[config.mk]
export PLATFORM = asap7
export DESIGN_NAME = mem_ctrl
export DESIGN_NICKNAME = d
export VERILOG_FILES = /design/src/rtl/mem_ctrl_pkg.sv /design/src/rtl/mem_ctrl.sv
export SDC_FILE = /design/constraint.sdc
export NUM_CORES = 1
export LEC_CHECK = 0
export BUFFER_PORTS_ARGS = -buffer_cell BUFx2_ASAP7_75t_R
export CAP_MARGIN = 40
export CORE_ASPECT_RATIO = 1.2
export CORE_UTILIZATION = 55
export CORNER = TC
export CTS_BUF_LIST = BUFx8_ASAP7_75t_R BUFx16f_ASAP7_75t_R
export DETAILED_ROUTE_END_ITERATION = 16
export PLACE_DENSITY = 0.8
export SYNTH_ARGS = -nofsm -noshare
export SYNTH_HDL_FRONTEND = slang
export SYNTH_SLANG_ARGS = --single-unit
[constraint.sdc]
# times in ps, capacitances in fF
create_clock -name clk -period 620 [get_ports clk]
set_clock_uncertainty 10 [all_clocks]
set_input_delay 124 -clock clk [delete_from_list [all_inputs] [get_ports clk]]
set_output_delay 124 -clock clk [all_outputs]
set_load 0.5 [all_outputs]
[src/rtl/mem_ctrl_pkg.sv]
// mem_ctrl_pkg: shared widths, access-type encodings, FSM state encoding and
// small helpers for the byte-wide memory controller.
package mem_ctrl_pkg;

  localparam int ADDR_WIDTH = 32;
  localparam int DATA_WIDTH = 32;

  // Access size encodings carried on lsb_d_type_in.
  localparam logic [1:0] MEM_NONE = 2'b00;
  localparam logic [1:0] MEM_B    = 2'b01;
  localparam logic [1:0] MEM_H    = 2'b10;
  localparam logic [1:0] MEM_W    = 2'b11;

  // Address bits [17:16] == 2'b11 select the IO region (UART behind a buffer).
  localparam int         IO_SEL_HI = 17;
  localparam int         IO_SEL_LO = 16;
  localparam logic [1:0] IO_REGION = 2'b11;

  typedef enum logic [1:0] {
    ST_IDLE  = 2'd0,
    ST_READ  = 2'd1,
    ST_WRITE = 2'd2
  } state_e;

  typedef enum logic {
    OWN_LSB = 1'b0,
    OWN_IF  = 1'b1
  } owner_e;

  // One load/store request as presented by the LSB.
  typedef struct packed {
    logic                  rw;
    logic [1:0]            d_type;
    logic [ADDR_WIDTH-1:0] addr;
    logic [DATA_WIDTH-1:0] data;
  } lsb_req_t;

  // Number of byte transfers for an access size.
  function automatic logic [2:0] byte_count(input logic [1:0] d_type);
    logic [2:0] n;
    case (d_type)
      MEM_B:   n = 3'd1;
      MEM_H:   n = 3'd2;
      MEM_W:   n = 3'd4;
      default: n = 3'd0;
    endcase
    return n;
  endfunction

  // True when the address falls in the IO region.
  function automatic logic is_io(input logic [ADDR_WIDTH-1:0] addr);
    return addr[IO_SEL_HI:IO_SEL_LO] == IO_REGION;
  endfunction

endpackage

[src/rtl/mem_ctrl.sv]
// mem_ctrl: serves LSB loads/stores and instruction fetches over a byte-wide
// RAM/IO bus. Each access is split into byte transfers at base+k; load bytes
// are reassembled little-endian and returned with a one-cycle pulse.
//
// Handshake: a request from the LSB is a nonzero lsb_d_type_in held for exactly
// one cycle (with rw/addr/data valid in that cycle); it is always accepted,
// either started directly from IDLE or parked in a one-entry pending latch.
// Completion is a registered one-cycle pulse (lsb_din_en_out for loads with
// lsb_din_out valid, lsb_w_done_out for stores). Instruction fetch holds
// if_en_in as a level until it sees the one-cycle if_done_out pulse with
// if_data_out valid; if_en_in is ignored in the pulse cycle itself.
module mem_ctrl
  import mem_ctrl_pkg::*;
(
  input  logic                  clk,
  input  logic                  rst_in,
  input  logic                  rdy_in,
  input  logic                  roll_back,
  input  logic                  lsb_rw_in,
  input  logic [1:0]            lsb_d_type_in,
  input  logic [ADDR_WIDTH-1:0] lsb_addr_in,
  input  logic [DATA_WIDTH-1:0] lsb_data_in,
  output logic                  lsb_din_en_out,
  output logic [DATA_WIDTH-1:0] lsb_din_out,
  output logic                  lsb_w_done_out,
  input  logic                  if_en_in,
  input  logic [ADDR_WIDTH-1:0] if_addr_in,
  output logic                  if_done_out,
  output logic [DATA_WIDTH-1:0] if_data_out,
  input  logic [7:0]            mem_din,
  output logic [7:0]            mem_dout,
  output logic [ADDR_WIDTH-1:0] mem_a,
  output logic                  mem_wr,
  input  logic                  io_buffer_full,
  output logic [1:0]            dbg_state
);

  state_e                state_q, state_d;
  logic [ADDR_WIDTH-1:0] base_q;
  logic [2:0]            n_q;
  logic [2:0]            k_q;
  logic [DATA_WIDTH-1:0] asm_q;
  logic [DATA_WIDTH-1:0] wdata_q;
  owner_e                owner_q;
  logic                  pend_valid_q;
  lsb_req_t              pend_q;

  logic                  din_en_q;
  logic [DATA_WIDTH-1:0] din_q;
  logic                  w_done_q;
  logic                  if_done_q;
  logic [DATA_WIDTH-1:0] if_data_q;

  lsb_req_t              cur_req;
  lsb_req_t              lsb_sel;
  logic                  new_req;
  logic                  idle;
  logic                  lsb_avail;
  logic                  start_lsb;
  logic                  start_if;
  logic                  io_stall;
  logic                  rd_last;
  logic                  wr_fire;
  logic                  wr_last;
  logic [2:0]            cap_idx;
  logic [2:0]            rd_idx;
  logic [DATA_WIDTH-1:0] rd_word;
  logic [7:0]            wr_byte;

  assign cur_req   = {lsb_rw_in, lsb_d_type_in, lsb_addr_in, lsb_data_in};
  assign new_req   = (lsb_d_type_in != MEM_NONE);
  assign idle      = (state_q == ST_IDLE);
  // A parked request always wins over a new pulse; both cannot coexist.
  assign lsb_sel   = pend_valid_q ? pend_q : cur_req;
  assign lsb_avail = pend_valid_q | new_req;
  // Rollback drops loads but never stores.
  assign start_lsb = rdy_in & idle & lsb_avail & ~(roll_back & ~lsb_sel.rw);
  assign start_if  = rdy_in & idle & ~lsb_avail & if_en_in & ~if_done_q & ~roll_back;

  assign io_stall  = (state_q == ST_WRITE) & is_io(base_q) & io_buffer_full;
  assign rd_last   = (state_q == ST_READ) & (k_q == n_q);
  assign wr_fire   = (state_q == ST_WRITE) & rdy_in & ~io_stall;
  assign wr_last   = wr_fire & (k_q == (n_q - 3'd1));
  // In READ, mem_din carries the byte addressed one cycle earlier, i.e. k-1.
  assign cap_idx   = k_q - 3'd1;
  assign wr_byte   = wdata_q[{k_q[1:0], 3'b000} +: 8];

  // Read address index: the next byte normally; while frozen (or after the last
  // address) keep presenting the first uncaptured byte so mem_din is valid for
  // it on the first cycle after resuming.
  always_comb begin
    rd_idx = k_q;
    if (!rdy_in || (k_q == n_q)) begin
      rd_idx = (k_q == 3'd0) ? 3'd0 : cap_idx;
    end
  end

  // Merge the byte currently on mem_din into its lane of the assembly register.
  always_comb begin
    rd_word = asm_q;
    for (int i = 0; i < 4; i++) begin
      if ((k_q != 3'd0) && (cap_idx == 3'(i))) begin
        rd_word[8*i +: 8] = mem_din;
      end
    end
  end

  // State register.
  always_ff @(posedge clk) begin
    if (rst_in) begin
      state_q <= ST_IDLE;
    end else begin
      state_q <= state_d;
    end
  end

  // Next-state logic; everything holds while rdy_in is low.
  always_comb begin
    state_d = state_q;
    if (rdy_in) begin
      case (state_q)
        ST_IDLE: begin
          if (start_lsb) begin
            state_d = lsb_sel.rw ? ST_WRITE : ST_READ;
          end else if (start_if) begin
            state_d = ST_READ;
          end
        end
        ST_READ: begin
          if (roll_back || rd_last) begin
            state_d = ST_IDLE;
          end
        end
        ST_WRITE: begin
          if (wr_last) begin
            state_d = ST_IDLE;
          end
        end
        default: state_d = ST_IDLE;
      endcase
    end
  end

  // Bus outputs decoded from the current state and byte index.
  always_comb begin
    mem_a    = '0;
    mem_dout = '0;
    mem_wr   = 1'b0;
    if (!rst_in) begin
      case (state_q)
        ST_READ: begin
          mem_a = base_q + {{(ADDR_WIDTH-3){1'b0}}, rd_idx};
        end
        ST_WRITE: begin
          mem_a    = base_q + {{(ADDR_WIDTH-3){1'b0}}, k_q};
          mem_dout = wr_byte;
          mem_wr   = rdy_in & ~io_stall;
        end
        default: begin
          mem_a = '0;
        end
      endcase
    end
  end

  // Access registers, pending latch, byte assembly and completion pulses.
  always_ff @(posedge clk) begin
    if (rst_in) begin
      base_q       <= '0;
      n_q          <= '0;
      k_q          <= '0;
      asm_q        <= '0;
      wdata_q      <= '0;
      owner_q      <= OWN_LSB;
      pend_valid_q <= 1'b0;
      pend_q       <= '0;
      din_en_q     <= 1'b0;
      din_q        <= '0;
      w_done_q     <= 1'b0;
      if_done_q    <= 1'b0;
      if_data_q    <= '0;
    end else begin
      din_en_q  <= 1'b0;
      w_done_q  <= 1'b0;
      if_done_q <= 1'b0;

      // Park a request that cannot start this cycle; drop parked loads on rollback.
      if (new_req && (!rdy_in || !idle) && !(rdy_in && roll_back && !lsb_rw_in)) begin
        pend_valid_q <= 1'b1;
        pend_q       <= cur_req;
      end else if (rdy_in && pend_valid_q && (start_lsb || (roll_back && !pend_q.rw))) begin
        pend_valid_q <= 1'b0;
      end

      if (rdy_in) begin
        if (start_lsb) begin
          base_q  <= lsb_sel.addr;
          n_q     <= byte_count(lsb_sel.d_type);
          k_q     <= 3'd0;
          wdata_q <= lsb_sel.data;
          asm_q   <= '0;
          owner_q <= OWN_LSB;
        end else if (start_if) begin
          base_q  <= if_addr_in;
          n_q     <= 3'd4;
          k_q     <= 3'd0;
          asm_q   <= '0;
          owner_q <= OWN_IF;
        end

        if ((state_q == ST_READ) && !roll_back) begin
          if (k_q != 3'd0) begin
            asm_q <= rd_word;
          end
          if (rd_last) begin
            if (owner_q == OWN_LSB) begin
              din_en_q <= 1'b1;
              din_q    <= rd_word;
            end else begin
              if_done_q <= 1'b1;
              if_data_q <= rd_word;
            end
          end else begin
            k_q <= k_q + 3'd1;
          end
        end

        if (wr_fire) begin
          k_q <= k_q + 3'd1;
          if (wr_last) begin
            w_done_q <= 1'b1;
          end
        end
      end
    end
  end

  assign lsb_din_en_out = din_en_q;
  assign lsb_din_out    = din_q;
  assign lsb_w_done_out = w_done_q;
  assign if_done_out    = if_done_q;
  assign if_data_out    = if_data_q;
  assign dbg_state      = state_q;

endmodule
# Word level (Yosys, flattened, before mapping)
# Index checks and enable logic that the tools add are counted.
word_totals:
  regBits: 240
  in_bits: 113
  output_inout_bits: 110
  word_cells: 140
op_classes:
  addsub: 5
  eq_ne: 14
  shifts: 1
  muxes: 40
  bitwise_logic: 27
  n_reduce_logical: 36
op_table:
  columns: ["op", "n"]
  rows:
  - ["$mux 32", 7]
  - ["$mux 67", 1]
  - ["$add 32x3->32", 2]
  - ["$pmux 32 s2", 1]
  - ["$mux 8", 6]
  - ["$shiftx 32x6->8", 1]
  - ["$mux 3", 9]
  - ["$and 1x1->1", 15]
  - ["$logic_and 1x1->1", 12]
  - ["$reduce_and 4->1", 3]
  - ["$not 1->1", 11]
  - ["$mux 2", 5]
  - ["$mux 1", 9]
  - ["$pmux 3 s3", 1]
  - ["$eq 2x2->1 const B", 4]
  - ["$eq 3x2->1 const B", 2]
  - ["$eq 3x3->1", 2]
  - ["$logic_not 1->1", 6]
  - ["$logic_not 3->1", 2]
  - ["$pmux 2 s3", 1]
  - ["$reduce_bool 2->1", 3]
  - ["$sub 3x1->3 const B", 2]
  - ["$eq 2x1->1 const B", 2]
  - ["$logic_or 1x1->1", 4]
  - ["other kinds (10)", 12]

# Longest topological paths before layout
# Gate-level depths: netlist of run 1.
logic_depth:
  word_depth: 12
  depth_mapped: 12
  depth_no_buf: 9

# Least setup slack after synthesis of run 1
# OpenSTA, ideal clock, no wires.
synth_timing:
  kind: "in2out"
  from: "input port rdy_in"
  to: "output port mem_a[19]"
  arrival_time_ps: 403.6
  t_required_ps: 486.0
  slack_ps: 82.4
  stages: 10
  n_path_buf: 1
  cell_sequence: "INVx1 -> AO31x2 -> NAND3x1 -> AO21x1 -> AO32x1 -> AO21x1 -> BUFx6f -> OR4x2 -> OR3x1 -> AND3x1"
synth_between:
  elab_chain_cells: 6
synth_lines:
  columns: ["element", "line_no", "source"]
  rows:
  - ["start, declared", "mem_ctrl.sv:17", "input logic rdy_in,"]
  - ["$logic_not 1->1", "mem_ctrl.sv:93", "if (!rdy_in || (k_q == n_q)) begin"]
  - ["$logic_or 1x1->1", "mem_ctrl.sv:93", null]
  - ["$mux 3", "mem_ctrl.sv:93", null]
  - ["$add 32x3->32", "mem_ctrl.sv:152", "mem_a = base_q + {{(ADDR_WIDTH-3){1'b0}}, rd_idx};"]
  - ["$pmux 32 s2", "mem_ctrl.sv:150", "case (state_q)"]
  - ["$mux 32", "mem_ctrl.sv:149", "if (!rst_in) begin"]
  - ["end, declared", "mem_ctrl.sv:32", "output logic [ADDR_WIDTH-1:0] mem_a,"]
# No other way between the ends.

# Final worst setup path of run 1
layout_timing:
  from: "register k_q[0]"
  to: "output port mem_a[28]"
layout_between:
  elab_chain_cells: 6
  word_cells_on_any_way: 10
  cone_classes: "3 x add/sub; 1 x eq/ne; 4 x mux; 2 x reduce/logical"
layout_lines:
  columns: ["element", "line_no", "source"]
  rows:
  - ["start, declared", "mem_ctrl.sv:41", "logic [2:0] k_q;"]
  - ["start signal, assigned", "mem_ctrl.sv:224", "k_q <= k_q + 3'd1;"]
  - ["start signal, assigned", "mem_ctrl.sv:229", "k_q <= k_q + 3'd1;"]
  - ["$sub 3x1->3, or another cell as far along", "mem_ctrl.sv:85", "assign cap_idx = k_q - 3'd1;"]
  - ["$mux 3 or $logic_or 1x1->1 (tied branches)", "mem_ctrl.sv:94, mem_ctrl.sv:93", null]
  - ["$mux 3", "mem_ctrl.sv:93", null]
  - ["$add 32x3->32", "mem_ctrl.sv:152", null]
  - ["$pmux 32 s2 *", "mem_ctrl.sv:150", null]
  - ["$mux 32 *", "mem_ctrl.sv:149", null]
# Mark *: on every way between the ends. The rest lies on a longest branch, timed or not.

==> results.md, run 1 <==
- Compound-Gate Fraction of Synth Area: 0.269
- CTS tree: built
- Root Buffer: BUFx8
- Crit end category: primary output
- Synth Cell Area: 180 sq um
- Mean Syn Cell Area: 0.124 sq um
- DR vias/cell: 7.41
- Pwr Total: about 1.1 mW
- Max-cap violations: 0
- Crit path kind: flip-flop to primary output
- Crit Path Max Fanout: 7
- DR pass1 iterations: 4
- Post-synthesis simple-gate area fraction: 0.253
- Synthesized Nets: 1,562
- Register bit total from synthesis: 240
- Final Hold Viols: 0
- Initial core utilization: 0.554
- Share of layout cells above drive strength 1: 0.399
- RSZ-0062 raised after global routing: yes
- Antenna cells: 0
- WHS: 61.6 ps
- Final setup fails: 0
- Fin nets: 1,726
- Library cells used by synthesis: 32
- Die Width: 18.5 microns
- Fillers: approximately 1,700
- Total grt overflow: 0
- Clock Path Buffers: 3
- Crit path max-delay family: compound AO/OA/AOI/OAI gates
- Cell Pwr Density: 5260 mW/mm^2
- DR DRC count: 0
- I/O pin cnt: 223
- Cell count after synthesis: 1,448
- Crit-path cells: XOR2x1 > OA31x2 > OR4x1 > OA21x2 > AO32x1 > AO21x2 > OR3x1 > BUFx6f > OR3x1 > AOI211x1 > BUFx3
- Sequential fraction of the synthesis area: 0.389
- Top cell by count, worst path: OR3x1
- HPWL after detailed placement: between 2000 and 3000 microns
- Vias after detailed routing: about 13,000
- Vias in the first global route: 11,969
- Die Ht: 21.8 microns
- Outcome: complete, no violations
- Clock transition at path regs: approximately 16 ps
- Peak supply drop: 2500 uV
- Clock Sinks: 240
- LEAKAGE: 199 nW
- WP buf/inv: 2
- Worst-Skew Late Latency: around 84 ps
- Largest family of logic cells by synthesized area: compound AO/OA/AOI/OAI gates
- Slew Viols, Final: 0
- DR iter-0 viols: ~350
- Final WL: 3800 microns
- I/O Buffers: 222
- Largest net degree at the start of global routing: 103
- Worst slew pin tran: 225 ps
- P&R area growth vs syn: 12.7%
- Wl on M2: 1410 microns
- Die ar.: slightly above 400 sq um
- Top-area cell type share of the netlist area: 0.389
- Adder-cell share of the synthesized area: 0.00114
- Critical Path Max Stage Delay: 77 ps
- Area of the multi-input gates: 96.1 sq um
- Xor/xnor cell area share of the yosys netlist: 0.0108
- ANT nets after route: 0
- Arrival time worst endpoint: between 400 and 500 ps
- FMAX: 1630 MHz
- Num rows: 73
- Final Critical Period: 613 ps
- Critical path's slowest cell: DFFHQNx2
- Register Area: between 70 and 80 sq um
- Core box area: 325 sq um
- Pre-CTS WS: 10.9 ps
- Cell taking the most area after synthesis: DFFHQNx1
- Routability congestion estimate: approximately 0.57
- Hold buffer count at CTS: 0
- CTS H-Tree Depth: 1
- WL/cell: 2.14 microns
- Synth area leaders: DFFHQNx1 39%, OA211x2 12%, NAND2x1 9.3%
- Global-route usage over all layers: 0.110
- Hold Path Class: input port to flip-flop
- Type of origin of the critical path: flip-flop
- TritonCTS buffer count: 28
- Yosys warns: 1
- Critical path required time: 486 ps
- Final worst-path cycle share: 0.989
- M4 WL post-DR: 381 microns
- WL M3: 1840 microns
- Worst slew margin: 0.298
- Final worst-path setup slack: 6.99 ps
- First-pass GRT wire length: ~6000 microns
==> path summary, 6_finish.rpt <==
path | start | end | slack (ps) | cells after the start
setup reg to reg | pend_valid_q | wdata_q[20] | 171 | 8
setup / recovery | k_q[0] | mem_a[28] | 7 | 11
hold / removal | lsb_rw_in | pend_q[66] | 62 | 3
hold reg to reg | pend_q[66] | pend_q[66] | 64 | 2
==> cell families (layout without fill, tap and decap cells) <==
family | Yosys count | count (layout)
DFF | 240 | 240
xor gates and xnor gates | 12 | 12
adders and majority gates | 1 | 1
and+or+nand+nor | 516 | 516
buffers and inverters | 224 | 407
AOI/OAI and AO/OA | 455 | 455
==> final cells by class <==
class                      instances  area share
clock inverter                    15     0.00526
tap                              146      0.0210
timing repair buffer             254       0.101
inverter                         104      0.0228
multi-input combinational        984       0.474
sequential                       240       0.346
clock buffer                      34      0.0294
==> cells in the mapped netlist <==
cell type,number
AO32x1,28
NAND2x1,192
INVx2,1
OA21x2,52
FAx1,1
OR2x2,12
BUFx3,1
AOI211x1,4
AOI21x1,14
OR4x2,2
NAND3x1,2
AND4x1,2
INVx1,103
AOI221x1,1
DFFHQNx1,240
XOR2x1,1
OA211x2,181
BUFx2,115
NOR2x1,160
OR4x1,6
AND3x1,29
OR3x1,27
AO21x1,155
AO31x2,1
BUFx6f,3
AND2x2,83
AND2x4,1
XNOR2x2,4
XOR2x2,7
OA31x2,1
OAI21x1,18
BUFx12f,1
==> repair_timing <==
item	CTS	global route
pin swaps	3	8
setup buffers	6	2
setup endpoints to repair	20	19
cloned	0	1
gates resized for setup	5	12
==> layout by cell type (no fill, tap or decap), drive strengths merged <==
master   count
OA31         1
OR3         27
AND3        29
NOR2       160
OA21        52
OAI21       18
BUF        288
AO32        28
CKINVDC      1
AOI21       14
OA211      181
NAND3        2
OR4          8
AO31         1
XNOR2        4
OR2         12
AO21       155
AND2        84
INV        118
NAND2      192
DFFHQN     240
AOI211       4
XOR2         8
AOI221       1
AND4         2
FA           1
==> sequential cells by signal, indices dropped and copies added, names as in the netlist <==
name,cells
lsb_din_out,32
pend_valid_q,1
pend_q,67
lsb_w_done_out,1
dbg_state,2
if_data_out,32
n_q,3
base_q,32
lsb_din_en_out,1
owner_q,1
asm_q,32
wdata_q,32
k_q,3
if_done_out,1
==> metal layers <==
layer | vias up | track usage | part of all wire
M7 | - | 0 | 0
M6 | 0 | 0 | 0
M5 | 0 | 0.0295 | 0.042
M4 | 171 | 0.0354 | 0.10
M3 | 795 | 0.220 | 0.48
M2 | 6965 | 0.252 | 0.37
M1 | 5239 | - | -
==> stage by stage <==
stage,area (sq um),std cells,utilization,TNS [ps]
after detailed placement,194,1719,0.599,0
after global routing,203,1777,0.624,-21.6
after CTS,202,1774,0.622,0
after floorplan,180,1448,-,0
after global placement,193,1715,0.595,0
final,203,1777,0.624,0
==> worst register-to-register path, stage by stage, from the launching register on <==
cell	delay, ps
DFFHQNx3	117
OA211x2	79
OAI21x1	19
INVx1	18
AO21x2	32
BUFx6f	42
OA211x2	85
AO21x1	24
AND2x2	19
==> report_power, final <==
| group | internal [mW] | switching, mW | total [mW] |
|---|---|---|---|
| logic | 0.0898 | 0.0909 | 0.181 |
| clock network | 0.191 | 0.163 | 0.354 |
| registers | 0.501 | 0.0285 | 0.529 |
| total | 0.782 | 0.283 | 1.06 |
Note: power is estimated with default switching activity, not from simulation.
==> run 2, diff against run 1 <==
CORE_UTILIZATION = 40   (was 55)
PLACE_DENSITY = 0.62   (was 0.8)
==> results.md, run 2 (synthesis gave the netlist of run 1 again) <==
- Finished Layout Cells: 1,778 (+0.056%)
- Fin util: 0.457 (-0.167)
- Antenna cells: 0 (unchanged)
- Final Critical Period: 618 ps (+5.26 ps)
- Die ar.: 538 sq um (+33%)
- WHS: 59.8 ps (-1.80 ps)
- Crit path kind: flip-flop to primary output
- Placed cells: 1,743 (+1.4%)
- Register Area: 70.1 sq um (unchanged)
- DP Area: 195 sq um (+0.21%)
- Most frequent cells in the layout: 236 x DFFHQNx1, 213 x BUFx2, 192 x NAND2x1, 181 x OA211x2, 160 x NOR2x1
- DR iter-0 viols: 278 (-20%)
- P&R area growth vs syn: 12.5%
- Worst slew margin: 0.276 (-0.0220)
- Type of origin of the critical path: flip-flop
- Cell Pwr Density: 5250 mW/mm^2 (-0.11%)
- Max reg flops: 67 (unchanged)
- Final instance area: 202 sq um (-0.16%)
- Clock Sinks: 240 (unchanged)
- Fin nets: 1,716 (-0.58%)
- Routability congestion estimate: 0.571 (-0.40%)
- Clock Path Buffers: 3 (unchanged)
- TritonCTS buffer count: 15 (-46%)
- Final Hold Viols: 0 (unchanged)
- Commonest non-fill, non-tap cell in the layout: DFFHQNx1
- Initial core utilization: 0.406 (-0.147)
- CTS H-Tree Depth: 1 (unchanged)
- Crit end category: primary output
- Worst-Skew Late Latency: 84 ps (about the same)
- DR vias/cell: 7.35 (-0.80%)
- Largest net degree at the start of global routing: 229 (+120%)
- Clock transition at path regs: 17 ps (+2 ps)
- Peak supply drop: 2310 uV (-7.4%)
- Area of the multi-input gates: 96.1 sq um (about the same)
- Crit Path Max Fanout: 6 (-1)
- Worst slew pin tran: 232 ps (+7.03 ps)
- ANT nets after route: 0 (unchanged)
- CTS tree: built
- DR pass1 iterations: 4 (unchanged)
- Die Ht: 25.2 microns (+16%)
- Fillers: 2,288 (+31%)
- FMAX: 1620 MHz (-0.85%)
- Final WL: 4140 microns (+8.9%)
- HPWL after detailed placement: 2890 microns (+6.8%)
- WL/cell: 2.33 microns (+8.9%)
- Share of layout cells above drive strength 1: 0.394 (-0.00425)
- I/O Buffers: 222 (unchanged)
- Num rows: 85 (+16%)
- First-pass GRT wire length: 6380 microns (+7.1%)
- DR DRC count: 0 (unchanged)
- Vias after detailed routing: 13,072 (-0.74%)
- Global-route usage over all layers: 0.0900 (-0.0199)
- Hold buffer count at CTS: 0 (unchanged)
- Final setup fails: 0 (unchanged)
- Hold Path Class: input port to flip-flop
- Vias in the first global route: 11,844 (-1.0%)
- Outcome: complete, no violations
- Arrival time worst endpoint: 484 ps (+5 ps)
- Final worst-path cycle share: 0.997 (+0.00848)
- Top reg by flops: pend_q
- Die Width: 21.3 microns (+15%)
- RSZ-0062 raised after global routing: yes
- Critical path required time: 486 ps (about the same)
- Slew Viols, Final: 0 (unchanged)
- R2R Setup Slk: 199 ps (+28 ps)
- Core box area: 442 sq um (+36%)
- Root Buffer: BUFx8
- Max-cap violations: 0 (unchanged)
- Total grt overflow: 0 (unchanged)
- I/O pin cnt: 223 (unchanged)
- LEAKAGE: 200 nW (+0.47%)
run 2: critical path: stages (launching register included):
cell	delay [ps]
DFFHQNx2	73
XOR2x2	37
OA31x2	30
OR4x1	38
OA21x2	18
AO32x1	39
AO21x2	36
OR4x2	53
OR3x1	37
AOI211x1	18
BUFx3	23
run 2: layout make-up:
cell class	instances	share of cell area
Clock buffer	21	0.0275
Clock inverter	2	0.00195
Inverter	104	0.0229
Multi-Input combinational cell	984	0.475
Sequential cell	240	0.346
Tap cell	170	0.0245
Timing Repair Buffer	257	0.102
run 2: what timing repair did:
item,in CTS,in global routing
pin swaps,4,8
gates resized for setup,5,10
cloned,0,0
setup buffers,9,3
endpoints found under the setup margin,18,12
run 2: power by group:
group	internal (mW)	switching (mW)	total, mW
clock network	0.190	0.162	0.352
logic	0.0894	0.0937	0.183
registers	0.500	0.0260	0.526
run 2: per-layer routing:
metal / vias to the layer above / track usage / wire length [microns]
M1: 5206 / - / -
M2: 7093 / 0.211 / 1680
M3: 638 / 0.176 / 1940
M4: 135 / 0.0275 / 352
M5: 0 / 0.0250 / 165
M6: 0 / 0 / 0
M7: - / 0 / 0
run 2: path summary, 6_finish.rpt:
path	start	endpoint	cells after the start
max	k_q[1]	mem_a[20]	10
min	lsb_rw_in	pend_q[66]	3
max reg2reg	pend_valid_q	n_q[0]	7
min reg2reg	pend_q[66]	pend_q[66]	2
run 2: metrics by stage:
step / TNS [ps] / total power, mW / setup slack (ps)
4_1_cts: 0 / 1.07 / 0.344
6_report: 0 / 1.06 / 1.73
3_5_place_dp: 0 / 0.723 / 24.6
5_1_grt: -35.7 / 1.09 / -7.89
3_3_place_gp: 0 / 0.722 / 27.0
2_1_floorplan: 0 / 0.690 / 82.4
==> run 3, diff against run 2 <==
CELL_PAD_IN_SITES_DETAIL_PLACEMENT = 0   (was default)
CELL_PAD_IN_SITES_GLOBAL_PLACEMENT = 1   (was default)
PLACE_DENSITY = 0.76   (was 0.62)
==> results.md, run 3 (synthesis gave the netlist of run 1 again) <==
- Wl on M2: 1710 microns (+1.9%)
- Final WL: 4140 microns (unchanged)
- Antenna cells: 0 (unchanged)
- RSZ-0062 raised after global routing: yes
- CTS H-Tree Depth: 1 (unchanged)
- Outcome: complete, no violations
- Worst-Skew Late Latency: 83 ps (about the same)
- Max-cap violations: 0 (unchanged)
- Most frequent cells in the layout: 236 x DFFHQNx1, 210 x BUFx2, 192 x NAND2x1, 181 x OA211x2, 160 x NOR2x1
- Setup TNS: 0 ps (unchanged)
- Die ar.: 538 sq um (unchanged)
- Finished Layout Cells: 1,773 (-0.28%)
- Pwr Total: 1.05 mW (-1.3%)
- Top reg by flops: pend_q
- Fin nets: 1,710 (-0.35%)
- Core box area: 442 sq um (unchanged)
- Die Width: 21.3 microns (unchanged)
- Vias in the first global route: 11,781 (-0.53%)
- Initial core utilization: 0.406 (unchanged)
- TritonCTS buffer count: 15 (unchanged)
- Arrival time worst endpoint: 483 ps (-2 ps)
- DR vias/cell: 7.37 (+0.29%)
- Total grt overflow: 0 (unchanged)
- Final Critical Period: 617 ps (-1.70 ps)
- Crit Path Max Fanout: 6 (unchanged)
- Worst hold stages: 3 (unchanged)
- Reg-to-Reg Start: pend_valid_q
- Pre-CTS WS: 26.4 ps (+1.74 ps)
- Share of layout cells above drive strength 1: 0.392 (-0.00251)
- R2R Setup Slk: 192 ps (-7 ps)
- DR DRC count: 0 (unchanged)
- Peak supply drop: 1920 uV (-17%)
- Vias after detailed routing: 13,073 (+0.0076%)
- HP Start: lsb_rw_in
- CTS tree: built
- Global-route usage over all layers: 0.0896 (-0.000373)
- WL M3: 1930 microns (-0.41%)
- Hold Path Class: input port to flip-flop
- P&R area growth vs syn: 11.8%
- M4 WL post-DR: 352 microns (unchanged)
- Clock Sinks: 240 (unchanged)
- Num rows: 85 (unchanged)
- LEAKAGE: 197 nW (-1.5%)
- Fin util: 0.454 (-0.00310)
- DR pass1 iterations: 4 (unchanged)
- WL/cell: 2.33 microns (+0.28%)
- Final worst-path cycle share: 0.994 (-0.00275)
- DR iter-0 viols: 370 (+33%)
- Max reg flops: 67 (unchanged)
- Placed cells: 1,741 (-0.11%)
- I/O Buffers: 222 (unchanged)
- Cell Pwr Density: 5220 mW/mm^2 (-0.64%)
- Die Ht: 25.2 microns (unchanged)
- Final setup fails: 0 (unchanged)
- Hold endpoint: pend_q[66]
- ANT nets after route: 0 (unchanged)
- Root Buffer: BUFx8
- Fillers: 2,303 (+0.66%)
- Type of origin of the critical path: flip-flop
- Clock Path Buffers: 3 (unchanged)
- Crit end category: primary output
- Worst r2r path cells: 9 (+2)
- I/O pin cnt: 223 (unchanged)
- Crit path kind: flip-flop to primary output
- Clock transition at path regs: 16 ps (-2 ps)
- RR Endpoint: wdata_q[23]
- Worst slew margin: 0.321 (+0.0451)
- First-pass GRT wire length: 6340 microns (-0.71%)
- Final Hold Viols: 0 (unchanged)
- Slew Viols, Final: 0 (unchanged)
- Critical path required time: 486 ps (about the same)
- Final worst-path setup slack: 3.44 ps (+1.70 ps)
- Worst slew pin tran: 217 ps (-14.4 ps)
- Largest net degree at the start of global routing: 229 (unchanged)
- Hold buffer count at CTS: 0 (unchanged)
- HPWL after detailed placement: 2860 microns (-1.0%)
- Commonest non-fill, non-tap cell in the layout: DFFHQNx1
- FMAX: 1620 MHz (+0.28%)
- Routability congestion estimate: 0.563 (-1.3%)
## run 3: repair_timing
item	4_1_cts	5_1_grt
gates resized for setup	5	16
endpoints found under the setup margin	19	13
setup buffers	5	3
pin swaps	3	12
endpoints found under the hold margin	0	0
## run 3: layout make-up
type	instances	area, sq um	area share
clock buffer	18	5.04	0.0251
clock inverter	6	0.423	0.00211
inverter	104	4.62	0.0230
multi-input combinational	984	96.1	0.478
sequential	240	70.1	0.349
tap	170	4.96	0.0247
timing repair buffer	251	19.7	0.0979
## run 3: worst max-delay path by stage
stage / startpoint / endpoint / slack [ps] / cells past startpoint
floorplan: rdy_in / mem_a[19] / 82 / 10
global placement: rdy_in / mem_a[25] / 30 / 12
detailed placement: rdy_in / mem_a[28] / 26 / 12
CTS: k_q[1] / mem_a[20] / 1 / 10
global route: k_q[1] / mem_a[25] / -14 / 12
finish: k_q[1] / mem_a[20] / 3 / 10
## run 3: per-stage QoR
| stage | instance area [sq um] | hold WS [ps] |
|---|---|---|
| 2_1_floorplan | 180 | 59.6 |
| 6_report | 201 | 62.0 |
| 3_5_place_dp | 194 | 63.1 |
| 5_1_grt | 201 | 55.9 |
| 4_1_cts | 200 | 57.4 |
| 3_3_place_gp | 194 | 61.5 |
## run 3: routing by layer
metal | global-route usage | vias to the layer above | part of all wire
M1 | - | 5195 | -
M2 | 0.213 | 7102 | 0.41
M3 | 0.174 | 638 | 0.47
M4 | 0.0289 | 138 | 0.085
M5 | 0.0214 | 0 | 0.034
M6 | 0 | 0 | 0
M7 | 0 | - | 0
## run 3: power breakdown
part           internal, mW  switching (mW)  leakage, nW  total, mW
clock                 0.175           0.163         8.28      0.338
sequential            0.500          0.0259         53.6      0.526
combinational        0.0892          0.0938          135      0.183
total                 0.764           0.283          197       1.05
## run 3: critical path, stage by stage, from the launching register on
cell and delay [ps]:
DFFHQNx2 74, XOR2x2 38, OA31x2 29, OR4x1 39, OA21x2 18, AO32x1 36, AO21x2 35, OR4x2 55
OR3x1 37, AOI211x1 16, BUFx3 22
